This run uses the IHP SG13G2 PDK with a modified .lib file. The gates' delay, capacitance and power values were changed, so the results differ from those of the original IHP SG13G2. The other PDK files (.lef, .gds, wire RC) are unchanged.

File: src/rtl/uart_pkg.sv
// Shared types for the UART transmit framer: FSM state encoding and parity selection.
package uart_pkg;

  typedef enum logic [2:0] {
    IDLE,
    START,
    DATA,
    PARITY,
    STOP
  } tx_state_e;

  localparam logic PAR_EVEN = 1'b0;
  localparam logic PAR_ODD  = 1'b1;

  // data_xor is the XOR of all data bits; odd parity inverts it.
  function automatic logic parity_bit(input logic data_xor, input logic par_typ);
    return (par_typ == PAR_ODD) ? ~data_xor : data_xor;
  endfunction

endpackage

File: src/rtl/uart_tx_bit_timer.sv
// Bit-period counter for the UART framer: pulses bit_done on the last CLK of each serial bit.
module uart_tx_bit_timer #(
  parameter int CLKS_PER_BIT = 1
) (
  input  logic CLK,
  input  logic RST,
  input  logic run,
  output logic bit_done
);

  localparam int CNT_W = (CLKS_PER_BIT > 1) ? $clog2(CLKS_PER_BIT) : 1;
  localparam logic [CNT_W-1:0] CNT_LAST = CNT_W'(CLKS_PER_BIT - 1);

  logic [CNT_W-1:0] cnt_q, cnt_d;

  assign bit_done = run && (cnt_q == CNT_LAST);

  always_comb begin
    // NOTE: assign a default before any branch so no path leaves cnt_d unassigned (latch).
    cnt_d = '0;
    if (run && !bit_done) cnt_d = cnt_q + CNT_W'(1);
  end

  // NOTE: sequential state uses non-blocking assignments only; blocking here would race other flops.
  always_ff @(posedge CLK) begin
    if (RST) cnt_q <= '0;
    else     cnt_q <= cnt_d;
  end

endmodule

File: src/rtl/uart_tx_frame.sv
// UART transmit framer: start bit, DATA_WIDTH bits LSB-first, optional parity, 1 or 2 stop bits,
// with back-to-back chaining when a new word is accepted in the final stop cycle.
module uart_tx_frame
  import uart_pkg::*;
#(
  parameter int DATA_WIDTH   = 8,
  parameter int CLKS_PER_BIT = 1
) (
  input  logic                  CLK,
  input  logic                  RST,
  input  logic [DATA_WIDTH-1:0] P_DATA,
  input  logic                  Data_Valid,
  input  logic                  PAR_EN,
  input  logic                  PAR_TYP,
  input  logic                  STOP2,
  output logic                  Ready,
  output logic                  TX_OUT,
  output logic                  Busy
);

  localparam int IDX_W = (DATA_WIDTH > 1) ? $clog2(DATA_WIDTH) : 1;
  localparam logic [IDX_W-1:0] IDX_LAST = IDX_W'(DATA_WIDTH - 1);

  tx_state_e             state_q, state_d;
  logic [DATA_WIDTH-1:0] word_q, word_d;
  logic [IDX_W-1:0]      idx_q, idx_d;
  logic                  par_en_q, par_en_d;
  logic                  par_typ_q, par_typ_d;
  logic                  stop2_q, stop2_d;
  logic                  stop_idx_q, stop_idx_d;
  logic                  tx_q, tx_d;
  logic                  busy_q, busy_d;
  logic                  bit_done;
  logic                  last_stop;
  logic                  accept;

  uart_tx_bit_timer #(
    .CLKS_PER_BIT(CLKS_PER_BIT)
  ) u_bit_timer (
    .CLK     (CLK),
    .RST     (RST),
    .run     (state_q != IDLE),
    .bit_done(bit_done)
  );

  // Ready depends only on registered state, so a source may tie Data_Valid to Ready freely.
  assign last_stop = (state_q == STOP) && bit_done && (stop_idx_q || !stop2_q);
  assign Ready     = (state_q == IDLE) || last_stop;
  assign accept    = Data_Valid && Ready;
  assign TX_OUT    = tx_q;
  assign Busy      = busy_q;

  always_comb begin
    state_d    = state_q;
    word_d     = word_q;
    idx_d      = idx_q;
    par_en_d   = par_en_q;
    par_typ_d  = par_typ_q;
    stop2_d    = stop2_q;
    stop_idx_d = stop_idx_q;

    case (state_q)
      START: begin
        if (bit_done) begin
          state_d = DATA;
          idx_d   = '0;
        end
      end
      DATA: begin
        if (bit_done) begin
          if (idx_q == IDX_LAST) begin
            idx_d      = '0;
            stop_idx_d = 1'b0;
            state_d    = par_en_q ? PARITY : STOP;
          end else begin
            idx_d = idx_q + IDX_W'(1);
          end
        end
      end
      PARITY: begin
        if (bit_done) begin
          stop_idx_d = 1'b0;
          state_d    = STOP;
        end
      end
      STOP: begin
        if (last_stop)     state_d    = IDLE;
        else if (bit_done) stop_idx_d = 1'b1;
      end
      default: ;
    endcase

    // Accept is only possible in IDLE or the final stop cycle, so it overrides either.
    if (accept) begin
      state_d    = START;
      word_d     = P_DATA;
      par_en_d   = PAR_EN;
      par_typ_d  = PAR_TYP;
      stop2_d    = STOP2;
      idx_d      = '0;
      stop_idx_d = 1'b0;
    end

    // Outputs are decoded from the next state so TX_OUT and Busy are registered.
    case (state_d)
      START:   tx_d = 1'b0;
      DATA:    tx_d = word_d[idx_d];
      PARITY:  tx_d = parity_bit(^word_d, par_typ_d);
      default: tx_d = 1'b1;
    endcase
    busy_d = (state_d != IDLE);
  end

  always_ff @(posedge CLK) begin
    if (RST) begin
      state_q    <= IDLE;
      idx_q      <= '0;
      par_en_q   <= 1'b0;
      par_typ_q  <= PAR_EVEN;
      stop2_q    <= 1'b0;
      stop_idx_q <= 1'b0;
      tx_q       <= 1'b1;
      busy_q     <= 1'b0;
    end else begin
      state_q    <= state_d;
      idx_q      <= idx_d;
      par_en_q   <= par_en_d;
      par_typ_q  <= par_typ_d;
      stop2_q    <= stop2_d;
      stop_idx_q <= stop_idx_d;
      tx_q       <= tx_d;
      busy_q     <= busy_d;
    end
  end

  // NOTE: the data word is a plain register with no reset; it is always loaded before it is read.
  always_ff @(posedge CLK) begin
    word_q <= word_d;
  end

endmodule

File: config.mk
export PLATFORM = ihp-sg13g2
export DESIGN_NAME = uart_tx_frame
export DESIGN_NICKNAME = d
export VERILOG_FILES = /design/src/rtl/uart_pkg.sv /design/src/rtl/uart_tx_bit_timer.sv /design/src/rtl/uart_tx_frame.sv
export SDC_FILE = /design/constraint.sdc
export NUM_CORES = 1
export LEC_CHECK = 0
export BUFFER_PORTS_ARGS = -buffer_cell sg13g2_buf_2
export CORE_MARGIN = 25
export CORE_UTILIZATION = 55
export DETAILED_ROUTE_END_ITERATION = 16
export HOLD_SLACK_MARGIN = 0.08
export LIB_FILES = /design/modified/sg13g2_stdcell_typ_1p20V_25C.lib
export PLACE_DENSITY = 0.86
export SKIP_LAST_GASP = 1
export SLEW_MARGIN = 10
export SYNTH_ARGS = -nofsm -noshare
export SYNTH_HDL_FRONTEND = slang
export SYNTH_HIERARCHICAL = 1
export SYNTH_SLANG_ARGS = --single-unit
File: constraint.sdc
create_clock -name CLK -period 3.2 [get_ports CLK]
set_clock_uncertainty 0.15 [all_clocks]
set_input_delay 0.8 -clock CLK [delete_from_list [all_inputs] [get_ports CLK]]
set_output_delay 0.8 -clock CLK [all_outputs]
set_load 0.05 [all_outputs]
File: ihp-sg13g2_excerpts/config.mk
# From ihp-sg13g2/config.mk (excerpt)
# The design's config.mk overrides what is set with ?=.
export DONT_USE_CELLS += \
sg13g2_lgcp_1 \
sg13g2_sighold \
sg13g2_slgcp_1 \
sg13g2_dfrbp_2
export IO_PLACER_V ?= Metal2
export IO_PLACER_H ?= Metal3
export CORE_MARGIN ?= 17.5
export PLACE_DENSITY ?= 0.65
export MIN_ROUTING_LAYER    ?= Metal2
export MAX_ROUTING_LAYER    ?= Metal5
File: ihp-sg13g2_excerpts/tech.lef
# From ihp-sg13g2/lef/sg13g2_tech.lef (excerpt)
LAYER Metal1
  TYPE ROUTING ;
  DIRECTION HORIZONTAL ;
  PITCH 0.42 ;
  WIDTH 0.16 ;
END Metal1
LAYER Metal2
  TYPE ROUTING ;
  DIRECTION VERTICAL ;
  PITCH 0.48 ;
  WIDTH 0.20 ;
END Metal2
LAYER Metal3
  TYPE ROUTING ;
  DIRECTION HORIZONTAL ;
  PITCH 0.42 ;
  WIDTH 0.20 ;
END Metal3
LAYER Metal4
  TYPE ROUTING ;
  DIRECTION VERTICAL ;
  PITCH 0.48 ;
  WIDTH 0.20 ;
END Metal4
LAYER Metal5
  TYPE ROUTING ;
  DIRECTION HORIZONTAL ;
  PITCH 0.42 ;
  WIDTH 0.20 ;
END Metal5
# From ihp-sg13g2/lef/sg13g2_stdcell.lef (excerpt)
SITE CoreSite
  CLASS CORE ;
  SIZE 0.48 BY 3.78 ;
END CoreSite
File: ihp-sg13g2_excerpts/setRC.tcl
# From ihp-sg13g2/setRC.tcl (excerpt)
# kohm/um and pF/um, for estimates until the routed wires are extracted.
set_layer_rc -layer Metal2 -resistance 2.53519E-03 -capacitance 1.69121E-04
set_layer_rc -layer Metal3 -resistance 1.54329E-03 -capacitance 1.82832E-04
set_layer_rc -layer Metal4 -resistance 6.31424E-04 -capacitance 1.66454E-04
set_layer_rc -layer Metal5 -resistance 6.84051E-04 -capacitance 8.57431E-05
set_wire_rc -signal -resistance 2.07259E-03 -capacitance 1.73072E-04
set_wire_rc -clock -resistance 2.48603E-03 -capacitance 1.44812E-04
File: ihp-sg13g2_excerpts/modified/cells.lib
/* Modified .lib (not the original IHP SG13G2 values) */
/* An excerpt, not the whole library; the values are the modified ones that the flow read. Cells:
   for some kinds of gate, the type with the most total area after synthesis (run 1). It also covers
   part of the worst setup path after layout (run 1). Some of that path's arcs have their delay
   table, with only the index points near the path's slews and loads. Further tables are examples,
   with their first few index points only. Other cells, attributes and tables are omitted. */
/* /design/modified/sg13g2_stdcell_typ_1p20V_25C.lib (modified) */
library (sg13g2_stdcell_typ_1p20V_25C) {
  delay_model : table_lookup;
  capacitive_load_unit (1,pf);
  leakage_power_unit : "1pW";
  time_unit : "1ns";
  voltage_unit : "1V";
  input_threshold_pct_fall : 50;
  input_threshold_pct_rise : 50;
  nom_voltage : 1.2;
  output_threshold_pct_fall : 50;
  output_threshold_pct_rise : 50;
  slew_lower_threshold_pct_fall : 20;
  slew_lower_threshold_pct_rise : 20;
  slew_upper_threshold_pct_fall : 80;
  slew_upper_threshold_pct_rise : 80;
  power_lut_template (POWER_7x7ds1) {
    variable_1 : input_transition_time;
    variable_2 : total_output_net_capacitance;
  }
  lu_table_template (TIMING_DELAY_7x7ds1) {
    variable_1 : input_net_transition;
    variable_2 : total_output_net_capacitance;
  }
  power_lut_template (passive_POWER_7x1ds1) {
    variable_1 : input_transition_time;
  }
  cell (sg13g2_a22oi_1) {
    area : 10.8486;
    cell_leakage_power : 320.778;
    pin (Y) {
      direction : "output";
      function : "!((A1*A2)+(B1*B2))";
      max_capacitance : 0.3;
      timing () {
        related_pin : "A1";
        timing_sense : negative_unate;
        timing_type : combinational;
        cell_rise (TIMING_DELAY_7x7ds1) {
          index_1 ("0.0186, 0.0966, 0.174");
          index_2 ("0.001, 0.0234, 0.039");
          values ( \
            "0.048127, 0.165139, 0.245409", \
            "0.0730049, 0.194782, 0.275384", \
            "0.0877989, 0.219455, 0.300778" \
          );
        }
      }
    }
    pin (A1) {
      direction : "input";
      capacitance : 0.00285532;
      rise_capacitance : 0.00283412;
      fall_capacitance : 0.00287652;
    }
    pin (A2) {
      direction : "input";
      capacitance : 0.00284803;
      rise_capacitance : 0.0028953;
      fall_capacitance : 0.00280078;
    }
    pin (B1) {
      direction : "input";
      capacitance : 0.00279484;
      rise_capacitance : 0.00292105;
      fall_capacitance : 0.00266864;
    }
    pin (B2) {
      direction : "input";
      capacitance : 0.00277416;
      rise_capacitance : 0.00283249;
      fall_capacitance : 0.00271584;
    }
  }
  cell (sg13g2_and2_1) {
    area : 9.072;
    cell_leakage_power : 178.893;
    pin (X) {
      direction : "output";
      function : "(A*B)";
      max_capacitance : 0.3;
    }
    pin (A) {
      direction : "input";
      capacitance : 0.00310192;
      rise_capacitance : 0.00310413;
      fall_capacitance : 0.0030997;
    }
    pin (B) {
      direction : "input";
      capacitance : 0.00309407;
      rise_capacitance : 0.00315919;
      fall_capacitance : 0.00302894;
    }
  }
  cell (sg13g2_and3_1) {
    area : 12.7008;
    pin (X) {
      direction : "output";
      function : "(A*B*C)";
      max_capacitance : 0.3;
      timing () {
        related_pin : "B";
        timing_sense : positive_unate;
        timing_type : combinational;
        cell_rise (TIMING_DELAY_7x7ds1) {
          index_1 ("0.0186, 0.0966");
          index_2 ("0.001, 0.0234, 0.039");
          values ( \
            "0.0545076, 0.0960146, 0.120272", \
            "0.0713796, 0.113283, 0.137561" \
          );
        }
      }
    }
    pin (A) {
      direction : "input";
      capacitance : 0.00309358;
      rise_capacitance : 0.00308489;
      fall_capacitance : 0.00310225;
    }
    pin (B) {
      direction : "input";
      capacitance : 0.00306758;
      rise_capacitance : 0.00311897;
      fall_capacitance : 0.00301619;
    }
    pin (C) {
      direction : "input";
      capacitance : 0.00307743;
      rise_capacitance : 0.00314346;
      fall_capacitance : 0.00301139;
    }
  }
  cell (sg13g2_buf_2) {
    area : 9.072;
    pin (X) {
      direction : "output";
      function : "A";
      max_capacitance : 0.6;
      timing () {
        related_pin : "A";
        timing_sense : positive_unate;
        timing_type : combinational;
        cell_rise (TIMING_DELAY_7x7ds1) {
          index_1 ("0.0186, 0.0966, 0.174");
          index_2 ("0.0468, 0.078");
          values ( \
            "0.113582, 0.15297", \
            "0.148251, 0.187596", \
            "0.171386, 0.210792" \
          );
        }
      }
    }
    pin (A) {
      direction : "input";
      capacitance : 0.00225256;
      rise_capacitance : 0.00229018;
      fall_capacitance : 0.00221495;
    }
  }
  cell (sg13g2_buf_8) {
    area : 23.5872;
    cell_leakage_power : 1087.52;
    pin (X) {
      direction : "output";
      function : "A";
      max_capacitance : 2.4;
    }
    pin (A) {
      direction : "input";
      capacitance : 0.00736657;
      rise_capacitance : 0.00748961;
      fall_capacitance : 0.00724354;
    }
  }
  cell (sg13g2_dfrbpq_1) {
    area : 48.9888;
    cell_leakage_power : 816.826;
    pin (Q) {
      direction : "output";
      function : "IQ";
      max_capacitance : 0.3;
      timing () {
        related_pin : "CLK";
        timing_sense : non_unate;
        timing_type : rising_edge;
        cell_rise (TIMING_DELAY_7x7ds1) {
          index_1 ("0.0186, 0.0966");
          index_2 ("0.0234, 0.039");
          values ( \
            "0.181676, 0.217195", \
            "0.212956, 0.24857" \
          );
        }
      }
    }
    pin (CLK) {
      direction : "input";
      capacitance : 0.00246502;
      rise_capacitance : 0.00264272;
      fall_capacitance : 0.00225769;
      internal_power () {
        rise_power (passive_POWER_7x1ds1) {
          index_1 ("0.0186, 0.0966, 0.174");
          values ( \
            "0.0164597, 0.0158841, 0.0159235" \
          );
        }
      }
    }
    pin (D) {
      direction : "input";
      capacitance : 0.00126346;
      rise_capacitance : 0.00125448;
      fall_capacitance : 0.00127245;
    }
    pin (RESET_B) {
      direction : "input";
      capacitance : 0.00452713;
      rise_capacitance : 0.00453597;
      fall_capacitance : 0.00451976;
    }
    ff (IQ,IQN) {
      clear : "RESET_B'";
      clocked_on : "CLK";
      next_state : "D";
    }
  }
  cell (sg13g2_inv_1) {
    area : 5.4432;
    cell_leakage_power : 95.7649;
    pin (Y) {
      direction : "output";
      function : "!(A)";
      max_capacitance : 0.3;
      timing () {
        related_pin : "A";
        timing_sense : negative_unate;
        timing_type : combinational;
        cell_rise (TIMING_DELAY_7x7ds1) {
          index_1 ("0.0186, 0.0966, 0.174");
          index_2 ("0.001, 0.0234, 0.039");
          values ( \
            "0.0207703, 0.0857459, 0.129418", \
            "0.0402317, 0.128653, 0.174065", \
            "0.0499539, 0.16264, 0.213349" \
          );
        }
      }
    }
    pin (A) {
      direction : "input";
      capacitance : 0.00243733;
      rise_capacitance : 0.00248132;
      fall_capacitance : 0.00239335;
    }
  }
  cell (sg13g2_mux2_1) {
    area : 18.144;
    cell_leakage_power : 362.118;
    pin (X) {
      direction : "output";
      function : "(!S*A0)+(S*A1)";
      max_capacitance : 0.3;
      timing () {
        related_pin : "A0";
        timing_sense : positive_unate;
        timing_type : combinational;
        cell_rise (TIMING_DELAY_7x7ds1) {
          index_1 ("0.0186, 0.0966, 0.174");
          index_2 ("0.001, 0.0234");
          values ( \
            "0.0800954, 0.151691", \
            "0.1161, 0.188033", \
            "0.1406, 0.213439" \
          );
        }
      }
      internal_power () {
        related_pin : "S";
        rise_power (POWER_7x7ds1) {
          index_1 ("0.0186, 0.0966, 0.174");
          index_2 ("0.001, 0.0234");
          values ( \
            "0.0100752, 0.0104977", \
            "0.00997383, 0.0103749", \
            "0.0099392, 0.0102617" \
          );
        }
      }
    }
    pin (A0) {
      direction : "input";
      capacitance : 0.00294738;
      rise_capacitance : 0.00299239;
      fall_capacitance : 0.00290236;
    }
    pin (A1) {
      direction : "input";
      capacitance : 0.00305769;
      rise_capacitance : 0.00310251;
      fall_capacitance : 0.00301286;
    }
    pin (S) {
      direction : "input";
      capacitance : 0.00535333;
      rise_capacitance : 0.00540239;
      fall_capacitance : 0.00530427;
    }
  }
  cell (sg13g2_nand2_1) {
    area : 7.2576;
    cell_leakage_power : 140.555;
    pin (Y) {
      direction : "output";
      function : "!(A*B)";
      max_capacitance : 0.3;
    }
    pin (A) {
      direction : "input";
      capacitance : 0.00308795;
      rise_capacitance : 0.00313257;
      fall_capacitance : 0.00304332;
    }
    pin (B) {
      direction : "input";
      capacitance : 0.00318659;
      rise_capacitance : 0.00331275;
      fall_capacitance : 0.00306041;
    }
  }
  cell (sg13g2_nand2b_1) {
    area : 9.072;
    pin (Y) {
      direction : "output";
      function : "!(!A_N*B)";
      max_capacitance : 0.3;
      timing () {
        related_pin : "B";
        timing_sense : negative_unate;
        timing_type : combinational;
        cell_rise (TIMING_DELAY_7x7ds1) {
          index_1 ("0.0186, 0.0966");
          index_2 ("0.001, 0.0234");
          values ( \
            "0.0164787, 0.0570069", \
            "0.0329737, 0.0843116" \
          );
        }
      }
    }
    pin (A_N) {
      direction : "input";
      capacitance : 0.00239913;
      rise_capacitance : 0.00243115;
      fall_capacitance : 0.00236712;
    }
    pin (B) {
      direction : "input";
      capacitance : 0.00323715;
      rise_capacitance : 0.00336377;
      fall_capacitance : 0.00311053;
    }
  }
  cell (sg13g2_nor2_1) {
    area : 7.2576;
    cell_leakage_power : 126.873;
    pin (Y) {
      direction : "output";
      function : "!(A+B)";
      max_capacitance : 0.3;
      timing () {
        related_pin : "A";
        timing_sense : negative_unate;
        timing_type : combinational;
        cell_fall (TIMING_DELAY_7x7ds1) {
          index_1 ("0.0186, 0.0966, 0.174");
          index_2 ("0.001, 0.0234");
          values ( \
            "0.0241411, 0.0735931", \
            "0.0493792, 0.118317", \
            "0.0638524, 0.152299" \
          );
        }
      }
    }
    pin (A) {
      direction : "input";
      capacitance : 0.00273661;
      rise_capacitance : 0.00271096;
      fall_capacitance : 0.00276226;
    }
    pin (B) {
      direction : "input";
      capacitance : 0.00262715;
      rise_capacitance : 0.00269349;
      fall_capacitance : 0.00256081;
    }
  }
  cell (sg13g2_nor2b_2) {
    area : 12.7008;
    pin (Y) {
      direction : "output";
      function : "!(A+!B_N)";
      max_capacitance : 0.6;
      timing () {
        related_pin : "B_N";
        timing_sense : positive_unate;
        timing_type : combinational;
        cell_rise (TIMING_DELAY_7x7ds1) {
          index_1 ("0.0186, 0.0966");
          index_2 ("0.001, 0.0468");
          values ( \
            "0.075415, 0.205423", \
            "0.111921, 0.242042" \
          );
        }
      }
    }
    pin (A) {
      direction : "input";
      capacitance : 0.00510449;
      rise_capacitance : 0.00524518;
      fall_capacitance : 0.0049638;
    }
    pin (B_N) {
      direction : "input";
      capacitance : 0.00241242;
      rise_capacitance : 0.00245252;
      fall_capacitance : 0.00237233;
    }
  }
  cell (sg13g2_o21ai_1) {
    area : 9.072;
    cell_leakage_power : 292.538;
    pin (Y) {
      direction : "output";
      function : "!((A1+A2)*B1)";
      max_capacitance : 0.3;
      timing () {
        related_pin : "A1";
        timing_sense : negative_unate;
        timing_type : combinational;
        cell_rise (TIMING_DELAY_7x7ds1) {
          index_1 ("0.0186, 0.0966");
          index_2 ("0.001, 0.0234");
          values ( \
            "0.0441154, 0.147594", \
            "0.0629299, 0.168981" \
          );
        }
      }
    }
    pin (A1) {
      direction : "input";
      capacitance : 0.00273096;
      rise_capacitance : 0.00280599;
      fall_capacitance : 0.00265593;
    }
    pin (A2) {
      direction : "input";
      capacitance : 0.00270589;
      rise_capacitance : 0.00285731;
      fall_capacitance : 0.00255446;
    }
    pin (B1) {
      direction : "input";
      capacitance : 0.0025998;
      rise_capacitance : 0.00267269;
      fall_capacitance : 0.00252691;
    }
  }
  cell (sg13g2_or2_1) {
    area : 9.072;
    cell_leakage_power : 263.11;
    pin (X) {
      direction : "output";
      function : "(A+B)";
      max_capacitance : 0.3;
      timing () {
        related_pin : "A";
        timing_sense : positive_unate;
        timing_type : combinational;
        cell_rise (TIMING_DELAY_7x7ds1) {
          index_1 ("0.0186, 0.0966, 0.174");
          index_2 ("0.001, 0.0234, 0.039");
          values ( \
            "0.0332564, 0.0721812, 0.0978067", \
            "0.0551829, 0.0944165, 0.120073", \
            "0.0693232, 0.10907, 0.134702" \
          );
        }
      }
    }
    pin (A) {
      direction : "input";
      capacitance : 0.00244406;
      rise_capacitance : 0.00243471;
      fall_capacitance : 0.00245341;
    }
    pin (B) {
      direction : "input";
      capacitance : 0.00227415;
      rise_capacitance : 0.00232547;
      fall_capacitance : 0.00222282;
    }
  }
  cell (sg13g2_tiehi) {
    area : 7.2576;
    cell_leakage_power : 90.5831;
    pin (L_HI) {
      direction : "output";
      function : "1";
    }
  }
  cell (sg13g2_xnor2_1) {
    area : 14.5152;
    cell_leakage_power : 416.801;
    pin (Y) {
      direction : "output";
      function : "!(A^B)";
      max_capacitance : 0.3;
      timing () {
        related_pin : "A";
        timing_sense : non_unate;
        timing_type : combinational;
        cell_rise (TIMING_DELAY_7x7ds1) {
          index_1 ("0.0186, 0.0966, 0.174");
          index_2 ("0.001, 0.0234, 0.039");
          values ( \
            "0.0522203, 0.178958, 0.265293", \
            "0.0786603, 0.20984, 0.296524", \
            "0.0950853, 0.236512, 0.323945" \
          );
        }
      }
      internal_power () {
        related_pin : "B";
        rise_power (POWER_7x7ds1) {
          index_1 ("0.0186, 0.0966, 0.174");
          index_2 ("0.001, 0.0234");
          values ( \
            "0.0070001, 0.00697101", \
            "0.00670337, 0.00684211", \
            "0.00670828, 0.00685437" \
          );
        }
      }
    }
    pin (A) {
      direction : "input";
      capacitance : 0.00444121;
      rise_capacitance : 0.00446743;
      fall_capacitance : 0.00441499;
    }
    pin (B) {
      direction : "input";
      capacitance : 0.00401976;
      rise_capacitance : 0.00403659;
      fall_capacitance : 0.00400294;
    }
  }
}
The following results are with the modified .lib, not the original.
======== After elaboration in Yosys (flattened, before gate mapping) ========
Cells that the tools add are included.
storage, ports and cells
  register bits after elaboration ......... 21
  input bits .............................. 14
  output and inout bits ................... 3
  logic and storage cells ................. 71
operators by class
  $add $sub $neg .......................... 2
  order comparisons ....................... 1
  equal/unequal tests ..................... 13
  multiplexer cells ....................... 25
  bitwise logic cells ..................... 3
  reduce and logical (&&, ||, !) cells .... 17
operators by type and width
  kind                                                         number
  2-to-1 mux 3 bit                                             11
  equality test 3 x 2 -> 1 bit (second input constant)         4
  one-hot mux 3 bit (4 select lines)                           1
  != test 2 bit (second input constant)                        5
  nonzero test 3 bit                                           3
  2-to-1 mux 1 bit                                             8
  2-to-1 mux 8 bit                                             1
  parity 8 bit                                                 1
  equality test 3 x 1 -> 1 bit (second input constant)         2
  equality test 3 bit (second input constant)                  2
  one-hot mux 1 bit (3 select lines)                           2
  one-hot mux 3 bit (2 select lines)                           1
  AND reduction 6 bit                                          1
  logical AND 1 bit                                            5
  less-than comparator 3 x 4 -> 1 bit (second input constant)  1
  OR reduction 2 bit                                           2
  adder 3 x 1 -> 3 bit (second input constant)                 1
  binary-select mux 1 bit (select 3 bit)                       1
  zero test 3 bit                                              1
  inverter 1 bit                                               3
  zero test 1 bit                                              2
  logical OR 1 bit                                             2
  adder 1 bit (second input constant)                          1

======== Depth between registers and ports, before layout ========
Gate-level depths: netlist (run 1).
  depth in word-level cells ............... 11
  mapped depth ............................ 12
  mapped depth without buffers ............ 10

======== Modules after synthesis ========
The synthesis (run 1) kept the hierarchy.
by module, submodules not included
  module             times used  cells an instance  area each (µm²)  seq. area each (µm²)
  uart_tx_frame      1           135                2,304.1          979.8
  uart_tx_bit_timer  1           4                  76.2             49.0

======== Worst setup path after synthesis (run 1) ========
Ideal clock, no wire load.
  path type ............................... input-to-reg
  start ................................... input port PAR_TYP
  end ..................................... register tx_q (netlist: TX_OUT)
  library setup time ...................... 0.093 ns
  arrival time ............................ 1.428 ns
  data required time ...................... 2.957 ns
  slack ................................... 1.529 ns
  stages .................................. 7
  buffers on the path ..................... 0
  path through ............................ xor2_1 > xnor2_1 > xnor2_1 > mux2_1 > xnor2_1 > nor4_1 > or4_1
on the way
  word-level cells in the longest chain between the ends .. 3
ends and longest elaborated chain
  element                             RTL line              source
  start, declared                     uart_tx_frame.sv:14   input logic PAR_TYP,
  2-to-1 mux 1 bit                    uart_tx_frame.sv:94   if (accept) begin
  2-to-1 mux 1 bit                    uart_pkg.sv:17        return (par_typ == PAR_ODD) ? ~data_xor : data_xor;
  one-hot mux 1 bit (3 select lines)  uart_tx_frame.sv:105  case (state_d)
  end signal, assigned                uart_tx_frame.sv:131  tx_q <= tx_d;
  end, declared                       uart_tx_frame.sv:31   logic tx_q, tx_d;
Every way passes these cells.
A chain may end at the register's enable or synchronous reset.

======== Worst setup path after layout (run 1) ========
  start ................................... register state_q[1]
  end ..................................... output port Ready
on the way
  word-level cells in the longest chain between the ends .. 5
ends and longest elaborated chain
  element                          RTL line                 source
  start, declared                  uart_tx_frame.sv:24      tx_state_e state_q, state_d;
  start signal, assigned           uart_tx_frame.sv:125     state_q <= state_d;
  nonzero test 3 bit               uart_tx_frame.sv:42      .run (state_q != IDLE),
  logical AND 1 bit                uart_tx_bit_timer.sv:16  assign bit_done = run && (cnt_q == CNT_LAST);
  via bit_done                     uart_tx_frame.sv:33      logic bit_done;
  logical AND 1 bit (2 in series)  uart_tx_frame.sv:47      assign last_stop = (state_q == STOP) && bit_done && (stop_idx_q || !stop2_q);
  logical OR 1 bit                 uart_tx_frame.sv:48      assign Ready = (state_q == IDLE) || last_stop;
  end, declared                    uart_tx_frame.sv:16      output logic Ready,
The timed path passes the listed nets, and every way through them passes these cells.

======== Cells and area after synthesis (run 1), for the excerpt's cell types ========
instances and area
  cell type                      number  total area (µm²)
  dfrbpq_1                       21      1,028.8
  xnor2_1                        13      188.7
  mux2_1                         9       163.3
  nand2_1                        11      79.8
  buf_8                          3       70.8
  nor2_1                         9       65.3
  nand2b_1                       6       54.4
  and2_1                         5       45.4
  o21ai_1                        5       45.4
  a22oi_1                        4       43.4
  and3_1                         2       25.4
  or2_1                          2       18.1
  tiehi                          2       14.5
  nor2b_2                        1       12.7
  inv_1                          1       5.4
  types not in the excerpt (20)  45      518.9
  all cells                      139     2,380.3

======== Cell delays on the worst setup path of the routed design (run 1) ========
Extracted parasitics: loads include the wires, and delays are computed at the effective capacitance, not at the whole load.
launch
  path type ............................... reg-to-output
  clock arrival at the launching flip-flop .. 0.1682 ns
arcs
  cell type  timing arc  edges       input wire delay (ns)  input slew (ns)  load capacitance (pF)  arc delay (ns)
  dfrbpq_1   CLK->Q      rise->rise  0.0000                 0.0508           0.0252                 0.1982
  nor2_1     A->Y        rise->fall  0.0006                 0.0886           0.0118                 0.0788
  nand2b_1   B->Y        fall->rise  0.0001                 0.0552           0.0026                 0.0275
  nor2b_2    B_N->Y      rise->rise  0.0000                 0.0204           0.0233                 0.1393
  nand2b_1   A_N->Y      rise->rise  0.0003                 0.1059           0.0058                 0.0643
  and3_1     B->X        rise->rise  0.0000                 0.0302           0.0168                 0.0863
  buf_2      A->X        rise->rise  0.0001                 0.0467           0.0534                 0.1337
end of the path
  arrival time ............................ 0.8986 ns
  data required time ...................... 2.2500 ns
  slack ................................... 1.3514 ns

The following results are with the modified .lib, not the original.
==> results of run 1 <==
per-stage QoR:
step,std cells,worst slack (ns),total power [mW],hold slack [ns]
5_1_grt,181,1.26,0.940,0.122
2_1_floorplan,158,1.53,0.787,0.0730
3_5_place_dp,173,1.38,0.824,0.0943
6_report,181,1.35,0.904,0.103
3_3_place_gp,173,1.42,0.814,0.0836
4_1_cts,181,1.34,0.906,0.106
final cells by class:
cell class / instances / share of cell area [%]
Clock buffer: 5 / 1.71
Multi-Input combinational cell: 108 / 45.9
Timing Repair Buffer: 21 / 6.84
Clock inverter: 3 / 0.615
Tie cell: 22 / 6.02
Sequential cell: 21 / 38.8
Inverter: 1 / 0.205
power breakdown:
| group | switching [mW] | internal [mW] | total [mW] |
|---|---|---|---|
| clock network | 0.0511 | 0.0339 | 0.0851 |
| logic | 0.0934 | 0.107 | 0.201 |
| registers | 0.0195 | 0.599 | 0.618 |
layer usage:
| metal | GRT usage (%) | vias up | part of all wire, % |
|---|---|---|---|
| Metal1 | - | 550 | - |
| Metal2 | 12.4 | 442 | 59 |
| Metal3 | 5.95 | 24 | 38 |
| Metal4 | 0 | 0 | 2.4 |
| Metal5 | 0 | - | 0 |
worst min-delay path, cell delays in order, from the launching register on:
cell and delay [ns]:
dfrbpq_1 0.16, nand2_1 0.03, a21oi_1 0.05
kinds of logic (layout without fill, tap and decap cells):
family	after synthesis	in the layout	synth area share, %
AOI/OAI and AO/OA	18	18	8.07
buffers and inverters	7	30	4.73
and+or+nand+nor	63	63	24.5
xor gates and xnor gates	15	15	9.15
other	3	22	0.915
DFF	21	21	43.2
muxes	12	12	9.38
registers in the layout, summed over array words and instances, names as in the netlist:
name / flops
u_bit_timer/cnt_q: 1
state_q: 3
idx_q: 3
par_en_q: 1
par_typ_q: 1
stop2_q: 1
Busy: 1
stop_idx_q: 1
word_q: 8
TX_OUT: 1
how the worst min path moves through the flow:
stage          startpoint  cells past startpoint  slack [ns]         to
2_1_floorplan   par_typ_q                      2        0.07  par_typ_q
3_3_place_gp    par_typ_q                      2        0.08  par_typ_q
3_5_place_dp    par_typ_q                      2        0.09  par_typ_q
4_1_cts         par_typ_q                      2        0.11  par_typ_q
5_1_grt         par_typ_q                      2        0.12  par_typ_q
6_report        par_typ_q                      2        0.10  par_typ_q
layout by cell type, fill, tap and decap left out, types with 3 or more instances in the layout:
master,n
o21ai_1,5
tiehi,21
a22oi_1,4
mux2_1,9
and2_1,5
nand3_1,7
inv_1,4
xnor2_1,13
nand2_1,11
nor2b_1,6
buf_2,21
a21o_1,3
a21oi_1,4
buf_1,5
nor2_1,9
nand2b_1,6
mux2_2,3
nor3_1,3
dfrbpq_1,21
==> metrics.md, run 1 <==
| Metric | Value |
|---|---|
| PostCTS Resize Cnt | `0` |
| Yosys top cell by area | `dfrbpq_1` |
| RR Endpoint | `TX_OUT` |
| CTS Hold Bufs | `0` |
| Max_cap viols | `0` |
| CP arrival | `0.90 ns` |
| Die Span X | `between 100 and 150 µm` |
| Worst setup EP type | `primary output` |
| Ports | `17` |
| Register area | `a little over 0.001 mm²` |
| Share of cells above drive strength 1 | `between 10% and 20%` |
| CTS tree | `done` |
| CP max-delay cell | `dfrbpq_1` |
| Fin. Hold Viols | `0` |
| Final ANT Viol Nets | `0` |
| Pins over their fanout limit | `0` |
| Final net count | `approximately 190` |
| Post-route setup TNS | `0 ns` |
| Drt total wl | `approximately 4000 µm` |
| Crit path top cell by count | `nand2b_1` |
| Post-Synthesis Cell Area | `approximately 0.0024 mm²` |
| Synth top cells by count | `21 x dfrbpq_1, 13 x xnor2_1, 11 x nand2_1` |
| Critical Path RT | `approximately 2.3 ns` |
| Ys flop type | `dfrbpq_1` |
| Placed inst area | `0.00259 mm²` |
| Slew Limit Headroom | `~88%` |
| Clock buffer depth | `2` |
| Worst skew pair latency | `between 0.15 and 0.2 ns` |
| R2R depth | `10` |
| Die area | `roughly 0.013 mm²` |
| # fillers | `roughly 230` |
| Syn. warnings | `4` |
| H-Tree Depth | `2` |
| Final setup fails | `0` |
| Vias in the first global route | `about 1100` |
| FF-to-FF setup slack | `around 1.5 ns` |
| Max VDD drop | `~2.0 mV` |
| Vias | `~1000` |
| CP bufs+invs | `1` |
| Row Count | `17` |
| Crit path max fanout | `6` |
| Family with the most delay on the worst path | `simple AND/OR/NAND/NOR gates` |
| Crit Reg-Reg Startpoint | `state_q[1]` |
| GRT Util Overall | `roughly 4.4%` |
| Outcome | `completed` |
| Vias per cell | `between 5 and 6` |
| Avg Inst Size Synth | `around 17 µm²` |
| CP startpoint | `state_q[1]` |
| Cts bufs inserted | `5` |
| CP Capture Point | `Ready` |
| Pleak | `~170 nW` |
| Yosys cell types | `35` |
| WL/cell | `about 22 µm` |
| PD cells | `341 mW/mm²` |
| Synth Instances | `139` |
| Fin. max-slew vios | `0` |
| Sequence of cells on the critical path | `nor2_1, nand2b_1, nor2b_2, nand2b_1, and3_1, buf_2` |
| Y dimension of the die | `116 µm` |
| TritonRoute pass-1 iters | `4` |
| Metal3 Routed Length | `about 1500 µm` |
| Detailed Route Iter0 Violations | `79` |
| Root Driver | `buf_2` |
| Post-Route Utilization | `between 60% and 70%` |
| Seq/Total Area, Yosys | `a little over two fifths` |
| Total gr overflow | `0` |
| Synth area leaders | `dfrbpq_1 43%, xnor2_1 7.9%, mux2_1 6.9%` |
| Min-delay worst type | `reg2reg` |
| Crit share post-route | `57.8%` |
| Initial Utilization | `between 50% and 60%` |
| Pin count of the biggest net entering global routing | `9` |
| N_taps | `0` |
| CP max stage delay | `about 0.2 ns` |
| Buffers added on ports | `16` |
| Ant diodes | `0` |
| Crit start category | `register` |
| Wl on Metal2 | `2360 µm` |
| Setup bufs post-CTS | `0` |
| Core Area | `0.00419 mm²` |
| FMAX | `541 MHz` |
| Top-area cell type share of the netlist area | `43.2%` |
| Levels on crit path | `6` |
| Footprint of the multi-input gates | `approximately 0.0012 mm²` |
| Yosys reg bits | `21` |
| Final worst path period need | `1.85 ns` |
| Initial antenna violation count | `0` |
| Tightest Pin Transition | `0.306 ns` |
| Hpwl dp | `3260 µm` |
| Residual DRC count | `0` |
| RePlAce Congestion | `0.475` |
| Finished Cell Area | `around 0.0027 mm²` |
| First-pass GRT wire length | `6710 µm` |
| RSZ-0062 raised after global routing | `no` |
| Worst-path clk slew | `~0.05 ns` |
| Count leader, synth | `dfrbpq_1` |
| # clock sinks | `21` |
| Worst Setup Path Type | `reg2out` |
| DR WL Metal4 | `~95 µm` |
| Synth-to-layout area growth | `11.5%` |
Power figures use the tool's default switching activity.
==> run 2, diff against run 1 <==
- CORE_UTILIZATION: 55 -> 52
- clock period: 3.2 -> 1.5 ns (I/O delays scaled with it)
The following results are with the modified .lib, not the original.
==> metrics.md, run 2 (synthesis results as in run 1) <==
| Metric | Value |
|---|---|
| Detailed Route Iter0 Violations | `98 (+24%)` |
| Fin. Hold Viols | `0 (unchanged)` |
| # clock sinks | `21 (unchanged)` |
| Final setup fails | `0 (unchanged)` |
| PD cells | `715 mW/mm² (+110%)` |
| FMAX | `between 700 and 800 MHz` |
| Cts bufs inserted | `5 (unchanged)` |
| Clock buffer depth | `2 (unchanged)` |
| Power, Total | `1.95 mW (+120%)` |
| Vias | `1054 (+3.7%)` |
| Outcome | `completed` |
| Finished Cell Area | `0.00273 mm² (+2.7%)` |
| N_taps | `0 (unchanged)` |
| Worst skew pair latency | `0.17 ns (about the same)` |
| Hpwl dp | `3370 µm (+3.3%)` |
| GRT Util Overall | `4.43% (+0.027 points)` |
| Pins over their fanout limit | `0 (unchanged)` |
| Max_cap viols | `0 (unchanged)` |
| Crit Reg-Reg Startpoint | `state_q[0]` |
| Pleak | `174 nW (+2.5%)` |
| H-Tree Depth | `2 (unchanged)` |
| Final setup margin | `0.0791 ns (-1.27 ns)` |
| CP arrival | `0.90 ns (about the same)` |
| Vias per cell | `5.55 (-1.2%)` |
| Max reg flops | `8 (unchanged)` |
| Family with the most delay on the worst path | `simple AND/OR/NAND/NOR gates` |
| Metal3 Routed Length | `1620 µm (+6.7%)` |
| Final net count | `203 (+4.6%)` |
| Root Driver | `buf_2` |
| Worst setup EP type | `primary output` |
| Synth-to-layout area growth | `14.5%` |
| RSZ-0062 raised after global routing | `yes` |
| Slew Limit Headroom | `92.0% (+4.2 points)` |
| Worst Setup Path Type | `reg2out` |
| Crit path max fanout | `5 (-1)` |
| Y dimension of the die | `118 µm (+1.6%)` |
| DP Worst Slack | `0.106 ns (-1.27 ns)` |
| Share of cells above drive strength 1 | `15.3% (-0.76 points)` |
| Drt total wl | `4180 µm (+5.2%)` |
| Post-Route Utilization | `63.1% (-0.17 points)` |
| CP max stage delay | `0.19 ns (about the same)` |
| Worst-path clk slew | `0.05 ns (about the same)` |
| Crit path top cell by count | `nand2b_1` |
| CP max-delay cell | `dfrbpq_1` |
| CTS tree | `done` |
| CP startpoint | `state_q[0]` |
| Post-Layout Cell Count | `190 (+5.0%)` |
| Max VDD drop | `15.6 mV (+680%)` |
| Fin. max-slew vios | `0 (unchanged)` |
| Critical Path RT | `0.97 ns (-1.28 ns)` |
| Total gr overflow | `0 (unchanged)` |
| Crit start category | `register` |
| Die Span X | `118 µm (+1.6%)` |
| Crit share post-route | `a little over nine tenths` |
| Buffers added on ports | `16 (unchanged)` |
| Initial antenna violation count | `0 (unchanged)` |
| HP Start | `par_typ_q` |
| Core Area | `0.00432 mm² (+2.9%)` |
| Die area | `0.0138 mm² (+3.3%)` |
| Sequence of cells on the critical path | `nor2_1, nand2b_1, nor2b_2, buf_1, nand2b_1, and3_1, buf_4` |
| DR WL Metal4 | `93 µm (-2.1%)` |
| Ports | `17 (unchanged)` |
| Biggest regs | `word_q: 8 flops, idx_q: 3 flops, state_q: 3 flops` |
| Post-route setup TNS | `0 ns (unchanged)` |
| Final worst path period need | `1.42 ns` |
| Commonest cells after routing, fill and taps aside | `21 x dfrbpq_1, 21 x tiehi, 20 x buf_2` |
| Final ANT Viol Nets | `0 (unchanged)` |
| Vias in the first global route | `1107 (+2.4%)` |
| RePlAce Congestion | `0.477 (+0.46%)` |
| Largest reg by FF count | `word_q` |
| Min-delay worst type | `reg2reg` |
| Wl on Metal2 | `2460 µm (+4.5%)` |
| Placed cell count | `180 (+4.0%)` |
| Hold slack final | `0.101 ns (-0.00231 ns)` |
| Initial Utilization | `55.1% (-1.6 points)` |
| Residual DRC count | `0 (unchanged)` |
| WL/cell | `22.0 µm (+0.18%)` |
| CTS Hold Bufs | `0 (unchanged)` |
| Pin count of the biggest net entering global routing | `8 (-1)` |
| Row Count | `17 (unchanged)` |
| CP bufs+invs | `2 (+1)` |
| First-pass GRT wire length | `6780 µm (+0.97%)` |
| Ant diodes | `0 (unchanged)` |
| Placed inst area | `0.00264 mm² (+2.0%)` |
| TritonRoute pass-1 iters | `4 (unchanged)` |
| Tightest Pin Transition | `0.200 ns (-0.106 ns)` |
-- run 2: worst paths after layout --
check,end,slack (ns),cells after the start
worst max-delay path,Ready,0.08,7
worst min register to register,par_typ_q,0.10,2
worst min-delay path,par_typ_q,0.10,2
worst max register to register,TX_OUT,0.08,10
-- run 2: repair_timing --
action | 4_1_cts | 5_1_grt
endpoints found under the setup margin | 0 | 2
setup buffers | 0 | 2
gates resized for setup | 0 | 1
-- run 2: metal layers --
layer	share of wire, %	track usage (%)	vias to the layer above
Metal2	59	12.9	459
Metal4	2.2	0	0
Metal5	0	0	-
Metal3	39	5.73	24
Metal1	-	-	571
-- run 2: tightest hold or removal path, stage by stage (launching register included) --
cell      delay [ns]
dfrbpq_1        0.16
nand2_1         0.03
a21oi_1         0.04
-- run 2: cell type report --
type	instances	area, µm²
clock buffer	5	45.4
tie	22	160
fill	241	1590
inverter	1	5.44
multi-input combinational	108	1220
clock inverter	3	16.3
timing repair buffer	30	252
sequential	21	1030
-- run 2: report_power, final --
group / switching, mW / total [mW] / internal (mW)
logic: 0.206 / 0.447 / 0.241
registers: 0.0409 / 1.32 / 1.28
clock network: 0.110 / 0.183 / 0.0723
total: 0.357 / 1.95 / 1.59
==> run 3, diff against run 2 <==
- CORE_MARGIN: 25 -> 18
The following results are with the modified .lib, not the original.
==> metrics.md, run 3 (synthesis results as in run 1) <==
| Metric | Value |
|---|---|
| Pin count of the biggest net entering global routing | `9 (+1)` |
| Outcome | `completed` |
| Root Driver | `buf_2` |
| Fin. max-slew vios | `0 (unchanged)` |
| # clock sinks | `21 (unchanged)` |
| Net switching power | `0.344 mW (-3.5%)` |
| Pleak | `175 nW (+0.45%)` |
| First-pass GRT wire length | `6540 µm (-3.5%)` |
| Hold slack final | `0.108 ns (+0.00761 ns)` |
| # fillers | `244 (+1.2%)` |
| Initial Utilization | `55.1% (unchanged)` |
| Leading cell type in the layout, fill and taps excluded | `tiehi` |
| Max_cap viols | `0 (unchanged)` |
| Ports | `17 (unchanged)` |
| Tightest Pin Transition | `0.235 ns (+0.0346 ns)` |
| CTS tree | `done` |
| Die Span X | `104 µm (-12%)` |
| Final net count | `203 (unchanged)` |
| Comb pwr share | `22.3% (-0.6 points)` |
| Seq pwr share | `68.3% (+0.6 points)` |
| Post-route setup TNS | `0 ns (unchanged)` |
| Buffers added on ports | `16 (unchanged)` |
| Share of cells above drive strength 1 | `16.3% (+1.1 points)` |
| CP arrival | `1.33 ns (+0.43 ns)` |
| Vias in the first global route | `1079 (-2.5%)` |
| Row Count | `17 (unchanged)` |
| N_taps | `0 (unchanged)` |
| PD cells | `709 mW/mm² (-0.85%)` |
| Cts bufs inserted | `5 (unchanged)` |
| Ant diodes | `0 (unchanged)` |
| Clock group share of total power | `9.4% (about the same)` |
| Initial antenna violation count | `0 (unchanged)` |
| Biggest regs | `word_q: 8 flops, idx_q: 3 flops, state_q: 3 flops` |
| Worst skew pair latency | `0.17 ns (about the same)` |
| Pins over their fanout limit | `0 (unchanged)` |
| Final worst path period need | `1.40 ns (-0.0192 ns)` |
| Family with the most delay on the worst path | `simple AND/OR/NAND/NOR gates` |
| CTS Hold Bufs | `0 (unchanged)` |
| Critical Path RT | `1.43 ns (+0.46 ns)` |
| Die area | `0.0107 mm² (-22%)` |
| Largest reg by FF count | `word_q` |
| Hpwl dp | `3190 µm (-5.3%)` |
| WL/cell | `20.6 µm (-6.2%)` |
| CP max stage delay | `0.23 ns (+0.04 ns)` |
| Detailed Route Iter0 Violations | `78 (-20%)` |
| CP max-delay cell | `a221oi_1` |
| Vias | `1064 (+0.95%)` |
| TritonRoute pass-1 iters | `4 (unchanged)` |
| Final ANT Viol Nets | `0 (unchanged)` |
| Max reg flops | `8 (unchanged)` |
| Synth-to-layout area growth | `14.6%` |
| Pint | `1.59 mW (about the same)` |
| Worst setup EP type | `register` |
| Clock buffer depth | `2 (unchanged)` |
| Worst Setup Path Type | `reg2reg` |
| Min-delay worst type | `reg2reg` |
| CP bufs+invs | `1 (-1)` |
| Max VDD drop | `5.76 mV (-63%)` |
| Crit path max fanout | `5 (unchanged)` |
| RePlAce Congestion | `0.491 (+2.9%)` |
| Commonest cells after routing, fill and taps aside | `21 x tiehi, 20 x buf_2, 19 x dfrbpq_1` |
| Crit share post-route | `93.5% (-1.3 points)` |
| Drt total wl | `3920 µm (-6.2%)` |
| Worst-path clk slew | `0.05 ns (about the same)` |
| Total gr overflow | `0 (unchanged)` |
| Slew Limit Headroom | `90.6% (-1.4 points)` |
| Vias per cell | `5.60 (+0.95%)` |
| RSZ-0062 raised after global routing | `no` |
| Y dimension of the die | `104 µm (-12%)` |
| Crit start category | `register` |
| Residual DRC count | `0 (unchanged)` |
| FMAX | `713 MHz (+1.4%)` |
| H-Tree Depth | `2 (unchanged)` |
| Core Area | `0.00432 mm² (unchanged)` |
| Final setup fails | `0 (unchanged)` |
| Fin. Hold Viols | `0 (unchanged)` |
| GRT Util Overall | `5.68% (+1.3 points)` |
| Sw Share | `17.8% (-0.52 points)` |
| Sequence of cells on the critical path | `nor2_1, nand2b_1, nor2b_2, buf_1, nor2b_1, and3_1, and2_1, a221oi_1, nand3_1, nor3_1, or4_1` |
[run 3: cell type report]
cell class,count,area (µm²),share of cell area [%]
Clock inverter,3,16.3,0.598
Timing Repair Buffer,30,252,9.24
Sequential cell,21,1030,37.8
Multi-Input combinational cell,108,1220,44.6
Inverter,1,5.44,0.199
Tie cell,22,160,5.85
Clock buffer,5,45.4,1.66
[run 3: stage by stage]
stage | setup WS, ns | instance area, µm² | std cells | utilization [%] | power (mW)
finish | 0.0982 | 2730 | 190 | 63.2 | 1.93
global route | 0.000700 | 2730 | 190 | 63.2 | 2.01
CTS | 0.0607 | 2700 | 187 | 62.5 | 1.94
detailed placement | 0.0875 | 2640 | 179 | 61.1 | 1.76
global placement | 0.130 | 2640 | 179 | 61.1 | 1.75
floorplan | 0.106 | 2520 | 158 | - | 1.68
[run 3: power by group through the flow]
stage	clock, mW	combinational [mW]	sequential (mW)
after detailed placement	0	0.424	1.34
after floorplan	0	0.340	1.34
after global placement	0	0.415	1.33
after CTS	0.191	0.426	1.32
after global routing	0.215	0.469	1.33
final	0.182	0.431	1.32
[run 3: path summary, 6_finish.rpt]
kind,from,to,slack [ns],depth (start not counted)
worst min register to register,stop2_q,stop2_q,0.11,2
worst max register to register,state_q[1],TX_OUT,0.1,11
worst max-delay path,state_q[1],TX_OUT,0.1,11
worst min-delay path,stop2_q,stop2_q,0.11,2
[run 3: repair_timing]
item / CTS / global route
setup buffers: 0 / 3
endpoints found under the hold margin: 0 / 0
resized for setup: 0 / 3
endpoints found under the setup margin: 0 / 2
[run 3: routing by layer]
layer   GRT usage (%)  routed length (µm)  vias to the layer above
Metal5              0                   0                        -
Metal4          0.320                 150                        0
Metal3           7.40                1510                       29
Metal2           16.3                2260                      462
Metal1              -                   -                      573
[run 3: worst reg2reg max path: cells and delay by family, from the launching register on]
kind / cells / stage delay (ns)
and+or+nand+nor: 9 / 0.67
DFF: 1 / 0.17
buffers and inverters: 1 / 0.08
AOI/OAI and AO/OA: 1 / 0.23
